File: config.mk
export PLATFORM = ihp-sg13g2
export DESIGN_NAME = uart_tx_scheduler
export DESIGN_NICKNAME = d
export VERILOG_FILES = /design/src/rtl/uart_tx_scheduler.sv
export SDC_FILE = /design/constraint.sdc
export NUM_CORES = 1
export LEC_CHECK = 0
export BUFFER_PORTS_ARGS = -buffer_cell sg13g2_buf_2
export CAP_MARGIN = 20
export CORE_AREA = 17 17 86 89
export CTS_CLUSTER_DIAMETER = 80
export CTS_CLUSTER_SIZE = 4
export DETAILED_ROUTE_END_ITERATION = 7
export DIE_AREA = 0 0 103 106
export GPL_ROUTABILITY_DRIVEN = 1
export GPL_TIMING_DRIVEN = 0
export PLACE_DENSITY = 0.85
export SETUP_SLACK_MARGIN = 0.05
export SLEW_MARGIN = 20
export SYNTH_ARGS = -nofsm -noshare
export SYNTH_HDL_FRONTEND = slang
export SYNTH_SLANG_ARGS = --single-unit
export TNS_END_PERCENT = 10
File: constraint.sdc
create_clock -name clk_in -period 1.88 [get_ports clk_in]
set_input_delay 0 -clock clk_in [delete_from_list [all_inputs] [get_ports clk_in]]
set_output_delay 0 -clock clk_in [all_outputs]
set_load 0.02 [all_outputs]
File: src/rtl/uart_tx_scheduler.sv
// Round-robin arbiter sharing one UART TX line among NUM_REQ byte sources.
// Frames are 8N1/8N2, paced by rising edges of the same-domain baud square wave.
module uart_tx_scheduler #(
    parameter int NUM_REQ      = 4,
    parameter int OVERSAMPLING = 8,
    parameter int STOP_BITS    = 1
) (
    input  logic                       clk_in,
    input  logic                       rst_in,
    input  logic                       baud_clk_in,
    input  logic [NUM_REQ-1:0]         req_valid_in,
    input  logic [8*NUM_REQ-1:0]       req_data_in,
    output logic [NUM_REQ-1:0]         req_ready_out,
    output logic                       tx_out,
    output logic                       busy_out,
    output logic [$clog2(NUM_REQ)-1:0] grant_idx_out
);
    localparam int GW = $clog2(NUM_REQ);
    localparam int TW = $clog2(OVERSAMPLING);
    localparam logic [TW-1:0] TICK_LAST = TW'(OVERSAMPLING - 1);
    localparam logic          STOP_LAST = 1'(STOP_BITS - 1);

    typedef enum logic [2:0] {
        S_IDLE,
        S_GRANT,
        S_ALIGN,
        S_START,
        S_DATA,
        S_STOP
    } state_t;

    state_t          state_q, state_d;
    logic [TW-1:0]   tick_cnt_q, tick_cnt_d;
    logic [2:0]      bit_cnt_q, bit_cnt_d;
    logic            stop_cnt_q, stop_cnt_d;
    logic [7:0]      shift_q, shift_d;
    logic [GW-1:0]   grant_q, grant_d;
    logic [GW-1:0]   last_q, last_d;
    logic            baud_prev_q;

    logic            tick;
    logic            bit_end;
    logic            rr_found;
    logic [GW-1:0]   rr_idx;
    logic [GW-1:0]   rr_cand;

    assign tick    = baud_clk_in & ~baud_prev_q;
    assign bit_end = tick && (tick_cnt_q == TICK_LAST);

    // Search upward from last_grant+1, wrapping, and keep the first hit.
    always_comb begin
        rr_found = 1'b0;
        rr_idx   = '0;
        rr_cand  = '0;
        for (int unsigned i = 0; i < NUM_REQ; i++) begin
            rr_cand = GW'((32'(last_q) + i + 32'd1) % 32'(NUM_REQ));
            if (!rr_found && req_valid_in[rr_cand]) begin
                rr_found = 1'b1;
                rr_idx   = rr_cand;
            end
        end
    end

    always_ff @(posedge clk_in or posedge rst_in) begin
        if (rst_in) begin
            state_q     <= S_IDLE;
            tick_cnt_q  <= '0;
            bit_cnt_q   <= '0;
            stop_cnt_q  <= 1'b0;
            shift_q     <= '0;
            grant_q     <= '0;
            last_q      <= GW'(NUM_REQ - 1);
            baud_prev_q <= 1'b0;
        end else begin
            state_q     <= state_d;
            tick_cnt_q  <= tick_cnt_d;
            bit_cnt_q   <= bit_cnt_d;
            stop_cnt_q  <= stop_cnt_d;
            shift_q     <= shift_d;
            grant_q     <= grant_d;
            last_q      <= last_d;
            baud_prev_q <= baud_clk_in;
        end
    end

    always_comb begin
        state_d    = state_q;
        tick_cnt_d = tick_cnt_q;
        bit_cnt_d  = bit_cnt_q;
        stop_cnt_d = stop_cnt_q;
        shift_d    = shift_q;
        grant_d    = grant_q;
        last_d     = last_q;
        case (state_q)
            S_IDLE: begin
                if (rr_found) begin
                    grant_d = rr_idx;
                    last_d  = rr_idx;
                    state_d = S_GRANT;
                end
            end
            S_GRANT: begin
                shift_d = req_data_in[{grant_q, 3'b000} +: 8];
                state_d = S_ALIGN;
            end
            S_ALIGN: begin
                if (tick) begin
                    tick_cnt_d = '0;
                    state_d    = S_START;
                end
            end
            S_START, S_DATA, S_STOP: begin
                if (tick) begin
                    tick_cnt_d = bit_end ? '0 : tick_cnt_q + 1'b1;
                end
                if (bit_end) begin
                    case (state_q)
                        S_START: begin
                            bit_cnt_d = '0;
                            state_d   = S_DATA;
                        end
                        S_DATA: begin
                            shift_d = {1'b0, shift_q[7:1]};
                            if (bit_cnt_q == 3'd7) begin
                                stop_cnt_d = 1'b0;
                                state_d    = S_STOP;
                            end else begin
                                bit_cnt_d = bit_cnt_q + 3'd1;
                            end
                        end
                        default: begin
                            if (stop_cnt_q == STOP_LAST) begin
                                state_d = S_IDLE;
                            end else begin
                                stop_cnt_d = stop_cnt_q + 1'b1;
                            end
                        end
                    endcase
                end
            end
            default: state_d = S_IDLE;
        endcase
    end

    always_comb begin
        req_ready_out = '0;
        tx_out        = 1'b1;
        busy_out      = (state_q != S_IDLE);
        grant_idx_out = grant_q;
        case (state_q)
            S_GRANT: req_ready_out[grant_q] = 1'b1;
            S_START: tx_out = 1'b0;
            S_DATA:  tx_out = shift_q[0];
            default: ;
        endcase
    end
endmodule

# [Word-level counts from Yosys, hierarchy flattened]
# Cells that the tools add are included.
[classes] mux=39 n_reduce_logical=20 order_cmp=6 addsub=9 bitwise=3 n_eq_ne=16 n_shift=1
[ops] cell="$shiftx 32x6->8" count=1
[ops] cell="$mux 3" count=9
[ops] cell="$pmux 3 s2" count=3
[ops] cell="$mux 8" count=2
[ops] cell="$pmux 8 s2" count=1
[ops] cell="$lt 2x3->1 const B" count=5
[ops] cell="$ne 2x2->1 const B" count=7
[ops] cell="$eq 3x3->1 const B" count=4
[ops] cell="$pmux 3 s4" count=1
[ops] cell="$mux 1" count=11
[ops] cell="$add 2x1->2 const B" count=4
[ops] cell="$bmux 1 s2" count=4
[ops] cell="$mux 2" count=4
[ops] cell="$reduce_and 4->1" count=2
[ops] cell="$add 3x1->3 const B" count=2
[ops] cell="$eq 3x2->1 const B" count=2
[ops] cell="$reduce_and 3->1" count=2
[ops] cell="$reduce_bool 2->1" count=3
[ops] cell="$logic_and 1x1->1" count=5
[ops] cell="$reduce_and 5->1" count=1
[ops] cell="$add 2x2->2 const B" count=2
[ops] cell="$mux 4" count=1
[ops] cell="$ne 4x4->1 const B" count=1
[ops] cell="$pmux 1 s2" count=2
[ops] cell="other kinds (12)" count=15
[totals] output_inout_bits=8 regBits=23

# [Depth between registers and ports, before layout]
# Gate-level depths: netlist of run 1.
[depth] word_depth=15 ltp_mapped=5 depth_no_buf=4

# [Worst setup path before layout of run 1]
# No wires, ideal clock.
[synth_path] path_type="register -> register" from="register grant_q[1] (netlist: grant_idx_out[1])" to="register shift_q[0]" period_less_slack_ns=1.078 setup_ns=0.122 stages_incl_launch_ff=5 t_arrival_ns=0.957 path_slack_ns=0.802 path_cell_list="dfrbpq_1 > buf_2 > mux4_1 > mux2_1 > mux2_1"
[synth_via] elab_chain_cells=2
[synth_lines] element="from (decl)" line="37" source="logic [GW-1:0] grant_q, grant_d;"
[synth_lines] element="from (signal assigned)" line="80" source="grant_q <= grant_d;"
[synth_lines] element="$shiftx 32x6->8" line="103" source="shift_d = req_data_in[{grant_q, 3'b000} +: 8];"
[synth_lines] element="$pmux 8 s2" line="94" source="case (state_q)"
[synth_lines] element="to (signal assigned)" line="79" source="shift_q <= shift_d;"
[synth_lines] element="to (decl)" line="36" source="logic [7:0] shift_q, shift_d;"
# Every way passes these cells.
# A chain may end at the register's enable or synchronous reset.

# [Worst setup path after layout of run 1]
# Same ends and word-level chain as after synthesis.

==> results of run 1 <==
## per-stage QoR
| stage | hold WS [ns] | worst slack [ns] | utilization [%] |
|---|---|---|---|
| after detailed placement | 0.112 | 0.613 | 66.5 |
| after global placement | 0.111 | 0.808 | 65.0 |
| final | 0.0633 | 0.588 | 68.1 |
| after CTS | 0.0508 | 0.590 | 68.1 |
| after floorplan | 0.0322 | 0.802 | - |
| after global routing | 0.0532 | 0.461 | 68.1 |
## per-layer routing
layer / GRT usage (%) / share of wire [%] / up-vias
Metal1: - / - / 686
Metal2: 23.3 / 58 / 643
Metal3: 9.99 / 36 / 54
Metal4: 0.648 / 5.2 / 0
Metal5: 0 / 0 / -
## worst paths after layout
kind / startpoint / endpoint / slack, ns
setup / recovery: grant_idx_out[1] / shift_q[0] / 0.59
hold / removal: req_valid_in[2] / last_q[1] / 0.06
setup reg to reg: grant_idx_out[1] / shift_q[0] / 0.59
hold reg to reg: shift_q[7] / shift_q[7] / 0.32
max in group asynchronous: rst_in / shift_q[4] / 1.47
min in group asynchronous: rst_in / tick_cnt_q[2] / 0.11
## area by class of cell
cell class	instances	area (um^2)	area share [%]
multi-input combinational	104	1380	43.3
sequential	22	1080	33.9
timing repair buffer	57	506	15.9
inverter	16	87.1	2.74
buffer	6	74.4	2.34
clock buffer	5	45.4	1.43
clock inverter	2	10.9	0.342
## cells in the mapped netlist (all sizes together)
library cell	instances	share of area, %
dfrbpq	22	41
inv	16	3.3
mux2	15	10
a21oi	13	4.7
nand2	10	2.9
mux4	8	12
o21ai	8	2.8
buf	6	2.8
nor2	6	1.7
a21o	5	2.4
nand2b	4	1.4
nand3	4	1.4
nor2b	4	1.4
nor4	4	1.7
a221oi	3	1.7
a22oi	3	1.2
and2	3	1.0
nor3	3	1.3
or2	3	1.0
nand3b	2	0.97
nand4	2	0.83
or4	2	1.1
and3	1	0.49
xor2	1	0.55
## power by group through the flow
stage	clock network, mW	logic [mW]	registers, mW
4_1_cts	0.165	0.743	0.953
2_1_floorplan	0	0.565	0.947
6_report	0.161	0.747	0.953
3_5_place_dp	0	0.738	0.964
5_1_grt	0.191	0.809	0.966
3_3_place_gp	0	0.690	0.955
## tightest hold or removal path, stage by stage
cell and delay [ns]:
buf_2 0.07, o21ai_1 0.07, a21oi_1 0.06, a21oi_1 0.04
## registers in the layout, summed over array words and instances (netlist names)
signal and count:
grant_idx_out 2, state_q 3, last_q 2, baud_prev_q 1
bit_cnt_q 3, shift_q 8, tick_cnt_q 3
## cell families (layout without fill, tap and decap cells)
logic type,count (synthesis),in the layout
simple gates,48,48
compound gates,32,32
mux,23,23
flops,22,22
buf+inv,22,86
xor+xnor,1,1
==> results.yml, run 1 <==
floorplan:
  die_area_um2: 10900
  ios: 47
  initial_core_util_pct: 56.0
  fp.dieH_um: 106
  core_um2: 4670
  fp.dieW_um: 103
  nWellTaps: 0
  row_count: 18
clock_network:
  clk_latency_ns: 0.20
  root_buffer: "buf_2"
  cts_resized: 0
  cts_setup_buffers: 0
  clk_path_buf_depth: 2
  cts-htree-levels: 2
  clkSinkCount: 22
  numCtsBuffers: 5
  clkTransAtPathRegs_ns: 0.07
  cts_tree: "done"
  cts_hold_buf: 1
worst_setup_path:
  crit_slowest_cell: "mux4_1"
  crit_arrival_ns: 1.39
  crit_required_ns: 1.98
  cp.depth: 5
  cp_cell_sequence: "buf_2, buf_1, mux4_1, mux2_1, mux2_1"
  slowest_delay_ns: 0.30
  crit_top_cell: "mux2_1"
  crit_path_end_kind: "flip-flop"
  reg2reg_depth: 5
  cp-start-kind: "flip-flop"
  cp_num_buf_inv: 2
  crit_family: "multiplexers"
  cp_max_fo: 8
  critPathKind: "reg -> reg"
power:
  powerDensity_nw_per_um2: 586
  power_leakage_nw: 115
  seqPwrFrac_pct: 51.2
  p_sw_uw: 521
  sw_frac_of_total_pct: 28.0
  peakVddDrop_uv: 3330
  total_power_mw: 1.86
  p_int_mw: 1.34
  p_comb_share_pct: 40.1
  clockPowerShare_pct: 8.7
placed_design:
  gp_congestion: 0.508
  place_hpwl_um: 4690
  place_area_um2: 3110
  port-buffer-count: 46
  dp_cells: 204
sta:
  tightest_slew_ns: 0.268
  relSlewSlack_pct: 89.3
  post-route-min-period_ns: 1.29
  fin_crit_sh_pct: 68.7
  fin_skew_ns: 0.00306
  finalHoldViolCount: 0
  slew_viol_final: 0
  totalNegativeSetupSlack_ns: 0
  timing.fmax_mhz: 774
  setup_viol: 0
  drv_fanout: 0
  rsz0062_at_grt: "no"
run_status:
  status: "completed"
global_routing:
  track_usage_pct: 7.94
  antenna_found_initial: 0
  overflow: 0
  grt_pass1_wl_um: 9210
  grt_max_degree: 9
  grt_pass1_vias: 1344
routing:
  vias: 1383
  drt-metal2-wl_um: 3390
  ant_nets: 0
  first_pass_iters: 4
  wl_per_cell_um: 27.4
  drtIter0Drc: 67
  wl_metal3_um: 2100
  dr_wl_metal4_um: 303
  routed_wl_um: 5800
  drc: 0
  viasPerCell: 6.52
final_layout:
  drive_gt1_share_pct: 28.3
  instances_no_fill: 212
  final_cell_mix: "55 x buf_2, 22 x dfrbpq_1, 18 x inv_1"
  syn2layout_area_growth_pct: 21.5
  finalInstanceArea_um2: 3180
  insertedDiodeCount: 0
  final_common_cell: "buf_2"
  final_nets: 251
  n_fill_cell: 221
run:
  max_cap_viol_count: 0
yosys:
  synth-xor-area-share_pct: 0.555
  yosysSeqAreaShare_pct: 41.2
  syn_area_per_cell_um2: 17.7
  synth_mux_area_share_pct: 22.1
  synth_comb_area_leader: "multiplexers"
  synth-compound-area-share_pct: 12.8
  synthesis.area_um2: 2620
  synth_seq_cells: 22
  ys_warn_count: 1
  ys_types: 29
  synth_fp_nets: 187
  syn_inst: 148
  synth-simple-area-share_pct: 17.2
hold_path:
  hp-class: "in -> reg"
  min_path_cells: 4
Power figures use the tool's default switching activity.
==> run 2: changes to the inputs <==
--- a/config.mk
+++ b/config.mk
@@ -5,16 +5,17 @@
 export SDC_FILE = /design/constraint.sdc
 export NUM_CORES = 1
 export LEC_CHECK = 0
+export ABC_AREA = 1
 export BUFFER_PORTS_ARGS = -buffer_cell sg13g2_buf_2
 export CAP_MARGIN = 20
-export CORE_AREA = 17 17 86 89
+export CORE_AREA = 17 17 90 93
 export CTS_CLUSTER_DIAMETER = 80
 export CTS_CLUSTER_SIZE = 4
 export DETAILED_ROUTE_END_ITERATION = 7
-export DIE_AREA = 0 0 103 106
+export DIE_AREA = 0 0 107 110
 export GPL_ROUTABILITY_DRIVEN = 1
 export GPL_TIMING_DRIVEN = 0
-export PLACE_DENSITY = 0.85
+export PLACE_DENSITY = 0.78
 export SETUP_SLACK_MARGIN = 0.05
 export SLEW_MARGIN = 20
 export SYNTH_ARGS = -nofsm -noshare
==> constraint.sdc (replaced) <==
create_clock -name clk_in -period 1.3 [get_ports clk_in]
set_input_delay 0 -clock clk_in [delete_from_list [all_inputs] [get_ports clk_in]]
set_output_delay 0 -clock clk_in [all_outputs]
set_load 0.02 [all_outputs]
==> results.yml, run 2 <==
clock_network:
  root_buffer: "buf_4"
  clkTransAtPathRegs_ns: 0.05
  clk_path_buf_depth: 2
  clk_latency_ns: 0.19
  clkSinkCount: 22
  cts-htree-levels: 2
  cts_tree: "done"
  numCtsBuffers: 5
yosys:
  netlist_top_cells_count: "63 x nand2_1, 25 x inv_1, 22 x dfrbpq_1"
  synthDominantCellAreaShare_pct: 40.1
  synth.largest_area_cell: "dfrbpq_1"
  synth_fp_nets: 255
  synth-compound-area-share_pct: 20.5
  synth.area.top_cells: "dfrbpq_1 40%, nand2_1 17%, a22oi_1 6.9%"
  yosysMostFrequentCell: "nand2_1"
  yosysSeqAreaShare_pct: 40.1
  synth_seq_cells: 22
  synth-simple-area-share_pct: 30.8
  ys_types: 22
  synthesis.area_um2: 2690
  synth_comb_area_leader: "simple AND/OR/NAND/NOR gates"
  synth_mux_area_share_pct: 0
  synth-xor-area-share_pct: 1.62
  ys_warn_count: 1
  synth_top_flop_cell: "dfrbpq_1"
  syn_area_per_cell_um2: 12.4
  syn_inst: 216
floorplan:
  row_count: 19
  die_area_um2: 11800
  fp.dieH_um: 110
  nWellTaps: 0
  core_um2: 5210
  fp.dieW_um: 107
  ios: 47
  initial_core_util_pct: 51.6
routing:
  drc: 0
  vias: 1565
  routed_wl_um: 5510
  wl_per_cell_um: 19.3
  first_pass_iters: 4
  ant_nets: 0
  viasPerCell: 5.49
  drtIter0Drc: 70
run:
  max_cap_viol_count: 0
global_routing:
  track_usage_pct: 6.43
  antenna_found_initial: 0
  overflow: 0
  grt_max_degree: 9
  grt_pass1_vias: 1474
  grt_pass1_wl_um: 8500
sta:
  drv_fanout: 0
  relSlewSlack_pct: 90.1
  totalNegativeSetupSlack_ns: 0
  finalHoldViolCount: 0
  post-route-min-period_ns: 1.20
  tightest_slew_ns: 0.249
  timing.fmax_mhz: 831
  rsz0062_at_grt: "yes"
  slew_viol_final: 0
  setup_viol: 0
  fin_skew_ns: 0.00453
  fin_crit_sh_pct: 92.6
final_layout:
  largest_reg_flops: 8
  final_cell_mix: "60 x nand2_1, 49 x buf_2, 26 x inv_1"
  multi_input_area_um2: 1460
  insertedDiodeCount: 0
  syn2layout_area_growth_pct: 25.6
  final_common_cell: "nand2_1"
  instances_no_fill: 285
  seqCellArea_um2: 1080
  drive_gt1_share_pct: 26.3
  n_fill_cell: 303
  top_register: "shift_q"
  final_nets: 324
placed_design:
  port-buffer-count: 46
  dp_cells: 272
  gp_congestion: 0.469
  place_hpwl_um: 4450
worst_setup_path:
  crit_arrival_ns: 1.26
  cp-start-kind: "flip-flop"
  cp_max_fo: 8
  crit_path_end_kind: "flip-flop"
  critPathKind: "reg -> reg"
  crit_required_ns: 1.35
power:
  peakVddDrop_uv: 10100
  powerDensity_nw_per_um2: 1020
  power_leakage_nw: 128
hold_path:
  hp-class: "in -> reg"
run_status:
  status: "completed"
==> run 2: cell types whose count changed after synthesis, moves of 4 or more <==
cell,previous run,this run
a21oi_1,12,18
a22oi_1,3,17
inv_1,16,25
mux2_1,15,0
mux4_1,8,0
nand2_1,9,63
nor2_1,6,16
nor2b_1,4,15
nor4_1,4,0
o21ai_1,8,18
==> run 2: what timing repair did <==
item                                    in CTS  in global routing
hold buffers                                 1                  0
endpoints found under the setup margin      15                 17
endpoints found under the hold margin        1                  0
gates resized for setup                      6                 13
pin swaps                                    1                  2
setup buffers                                3                  4
==> run 2: critical path: stages, from the launching register on <==
cell,delay (ns)
dfrbpq_2,0.22
inv_4,0.04
nand3_1,0.11
nand2_2,0.07
a21oi_2,0.04
buf_4,0.10
o21ai_1,0.17
buf_8,0.12
buf_4,0.11
nand2_1,0.06
o21ai_1,0.05
==> run 2: per-layer routing <==
metal   global-route usage [%]  wire [um]
Metal5                       0          0
Metal3                    9.03       2130
Metal4                       0        130
Metal2                    17.5       3260
==> run 2: worst paths after layout <==
kind / startpoint / end / slack [ns] / cells past startpoint
max in group asynchronous: rst_in / last_q[0] / 0.94 / 3
max: state_q[2] / shift_q[0] / 0.1 / 10
min: req_data_in[15] / shift_q[7] / 0.12 / 4
max reg2reg: state_q[2] / shift_q[0] / 0.1 / 10
min reg2reg: tick_cnt_q[1] / tick_cnt_q[1] / 0.29 / 2
min in group asynchronous: rst_in / shift_q[3] / 0.26 / 3
==> run 2: cell families after synthesis <==
logic type,after synthesis
AND/OR/NAND/NOR,106
XOR/XNOR,3
AO/OA/AOI/OAI,56
buffers and inverters,29
flip-flops,22
==> run 2: per-stage QoR <==
step	power (mW)	util (%)	instance area (um^2)	setup slack, ns	hold slack, ns
final	3.43	64.8	3370	0.0964	0.120
after CTS	3.35	63.5	3300	0.0459	0.124
after floorplan	2.58	-	2690	0.214	0.0322
after global placement	2.93	59.6	3100	0.0318	0.0968
after detailed placement	3.02	61.0	3180	-0.256	0.0977
after global routing	3.69	64.8	3370	0.0126	0.142
==> run 2: cell type report <==
cell class,count,area share [%]
plain buffers,3,1.18
clock buffers,5,2.15
multi-input cells,165,43.2
flip-flops and latches,22,32.1
clock inverters,2,0.323
inverters,26,4.41
repair buffers,62,16.6
==> run 2: report_power, final <==
group,switching (mW),internal [mW]
clock,0.143,0.146
sequential,0.130,1.31
combinational,0.984,0.714
total,1.26,2.17
==> run 3: changes to the inputs <==
--- a/config.mk
+++ b/config.mk
@@ -5,17 +5,16 @@
 export SDC_FILE = /design/constraint.sdc
 export NUM_CORES = 1
 export LEC_CHECK = 0
-export ABC_AREA = 1
 export BUFFER_PORTS_ARGS = -buffer_cell sg13g2_buf_2
 export CAP_MARGIN = 20
-export CORE_AREA = 17 17 90 93
+export CORE_AREA = 17 17 99 102
 export CTS_CLUSTER_DIAMETER = 80
 export CTS_CLUSTER_SIZE = 4
 export DETAILED_ROUTE_END_ITERATION = 7
-export DIE_AREA = 0 0 107 110
+export DIE_AREA = 0 0 116 119
 export GPL_ROUTABILITY_DRIVEN = 1
 export GPL_TIMING_DRIVEN = 0
-export PLACE_DENSITY = 0.78
+export REMOVE_ABC_BUFFERS = 1
 export SETUP_SLACK_MARGIN = 0.05
 export SLEW_MARGIN = 20
 export SYNTH_ARGS = -nofsm -noshare
==> results.yml, run 3 (synthesis gave the netlist of run 1 again) <==
clock_network:
  cts_tree: "done"
  root_buffer: "buf_4"
  clkSinkCount: 22
  clk_latency_ns: 0.19
  numCtsBuffers: 5
  clk_path_buf_depth: 2
  cts-htree-levels: 2
  clkTransAtPathRegs_ns: 0.04
power:
  p_comb_share_pct: 38.3
  peakVddDrop_uv: 5740
  powerDensity_nw_per_um2: 853
  total_power_mw: 2.72
  seqPwrFrac_pct: 50.7
  sw_frac_of_total_pct: 27.0
  power_leakage_nw: 222
  p_int_mw: 1.98
  clockPowerShare_pct: 11.0
  p_sw_uw: 732
worst_setup_path:
  reg2reg_depth: 6
  cp_max_fo: 8
  crit_top_cell: "mux2_1"
  r2r_slack_ns: 0.14
  crit_slowest_cell: "dfrbpq_1"
  critPathKind: "reg -> reg"
  crit_arrival_ns: 1.23
  crit_family: "buffers and inverters"
  slowest_delay_ns: 0.21
  cp_num_buf_inv: 2
  cp_cell_sequence: "buf_1, nand3b_1, and2_1, buf_4, mux2_1, mux2_1"
  setup.worst_path.start: "state_q[0]"
  r2r-end: "shift_q[1]"
  crit_required_ns: 1.38
  reg2reg_from: "state_q[0]"
  cp-start-kind: "flip-flop"
  crit_path_end_kind: "flip-flop"
sta:
  finalHoldViolCount: 0
  fin_crit_sh_pct: 88.9
  tightest_slew_ns: 0.264
  post-route-min-period_ns: 1.16
  drv_fanout: 0
  fin_skew_ns: 0.00295
  rsz0062_at_grt: "no"
  slew_viol_final: 0
  relSlewSlack_pct: 89.5
  totalNegativeSetupSlack_ns: 0
  timing.fmax_mhz: 865
  setup_viol: 0
  hold-worst-slack_ns: 0.0951
floorplan:
  core_um2: 6480
  row_count: 21
  nWellTaps: 0
  fp.dieW_um: 116
  ios: 47
  fp.dieH_um: 119
  die_area_um2: 13800
  initial_core_util_pct: 40.4
final_layout:
  top_register: "shift_q"
  syn2layout_area_growth_pct: 21.7
  final_cell_mix: "47 x buf_2, 21 x dfrbpq_1, 18 x inv_1"
  drive_gt1_share_pct: 28.1
  final_nets: 249
  insertedDiodeCount: 0
  final_common_cell: "buf_2"
  largest_reg_flops: 8
  post-route-util_pct: 49.2
hold_path:
  hold_path_startpoint: "req_valid_in[2]"
  hold_end: "last_q[1]"
  hp-class: "in -> reg"
  min_path_cells: 4
global_routing:
  antenna_found_initial: 0
  grt_pass1_wl_um: 8910
  overflow: 0
  grt_max_degree: 9
  track_usage_pct: 5.71
  grt_pass1_vias: 1424
placed_design:
  gp_congestion: 0.578
  port-buffer-count: 46
  place_hpwl_um: 4460
routing:
  ant_nets: 0
  first_pass_iters: 4
  vias: 1268
  drtIter0Drc: 72
  viasPerCell: 6.04
  drc: 0
  routed_wl_um: 5390
  wl_per_cell_um: 25.6
run:
  max_cap_viol_count: 0
run_status:
  status: "completed"
[run 3: cell types whose count changed in the layout (fill, tap and decap cells not counted), moves of 4 or more]
cell | previous run | this run
nor2b_1 | 14 | 4
nor4_1 | 0 | 4
nor2_1 | 12 | 6
nand2_1 | 60 | 9
a21oi_1 | 18 | 12
o21ai_1 | 18 | 8
nor2_2 | 6 | 0
mux2_1 | 0 | 15
inv_1 | 26 | 18
mux4_1 | 0 | 8
a22oi_1 | 17 | 3
[run 3: power by group through the flow]
stage / clock [mW] / combinational (mW) / sequential, mW
global route: 0.337 / 1.15 / 1.40
detailed placement: 0 / 1.02 / 1.38
finish: 0.298 / 1.04 / 1.38
floorplan: 0 / 0.686 / 1.44
global placement: 0 / 0.853 / 1.47
CTS: 0.308 / 1.05 / 1.38
[run 3: repair_timing]
action | 4_1_cts | 5_1_grt
hold buffers | 1 | 0
pin swaps | 0 | 1
setup endpoints to repair | 8 | 9
resized for setup | 4 | 3
hold endpoints to repair | 1 | 0
setup buffers | 1 | 0
[run 3: routing by layer]
metal   global-route usage (%)  routed length [um]  vias up  part of all wire [%]
Metal5                       0                   0        -                     0
Metal3                    8.31                2120       33                    39
Metal4                   0.317                 173        0                   3.2
Metal1                       -                   -      684                     -
Metal2                    15.3                3090      551                    57
[run 3: how the worst max path moves through the flow]
stage | slack (ns) | cells after the start | end
2_1_floorplan | 0.20 | 3 | shift_q[0]
3_3_place_gp | 0.02 | 4 | shift_q[1]
3_5_place_dp | -0.20 | 7 | shift_q[6]
4_1_cts | 0.09 | 6 | shift_q[1]
5_1_grt | 0.05 | 6 | shift_q[1]
6_report | 0.14 | 6 | shift_q[1]
[run 3: cell type report]
class	count	area, um^2
Clock buffer	5	72.6
Multi-Input combinational cell	104	1380
Clock inverter	2	10.9
Sequential cell	22	1080
Inverter	16	87.1
Timing Repair Buffer	61	552
Fill cell	385	3290
[run 3: worst reg2reg max path, delay by kind of cell, from the launching register on]
kind / cells / stage delay [ns]
buf+inv: 2 / 0.31
flops: 1 / 0.21
simple gates: 2 / 0.27
mux: 2 / 0.26
[run 3: stage by stage]
stage          std cells  setup slack [ns]  instance area, um^2
6_report             210             0.144                 3180
4_1_cts              210            0.0854                 3180
2_1_floorplan        142             0.196                 2540
5_1_grt              210            0.0489                 3180
3_3_place_gp         188            0.0250                 2960
3_5_place_dp         202            -0.199                 3060
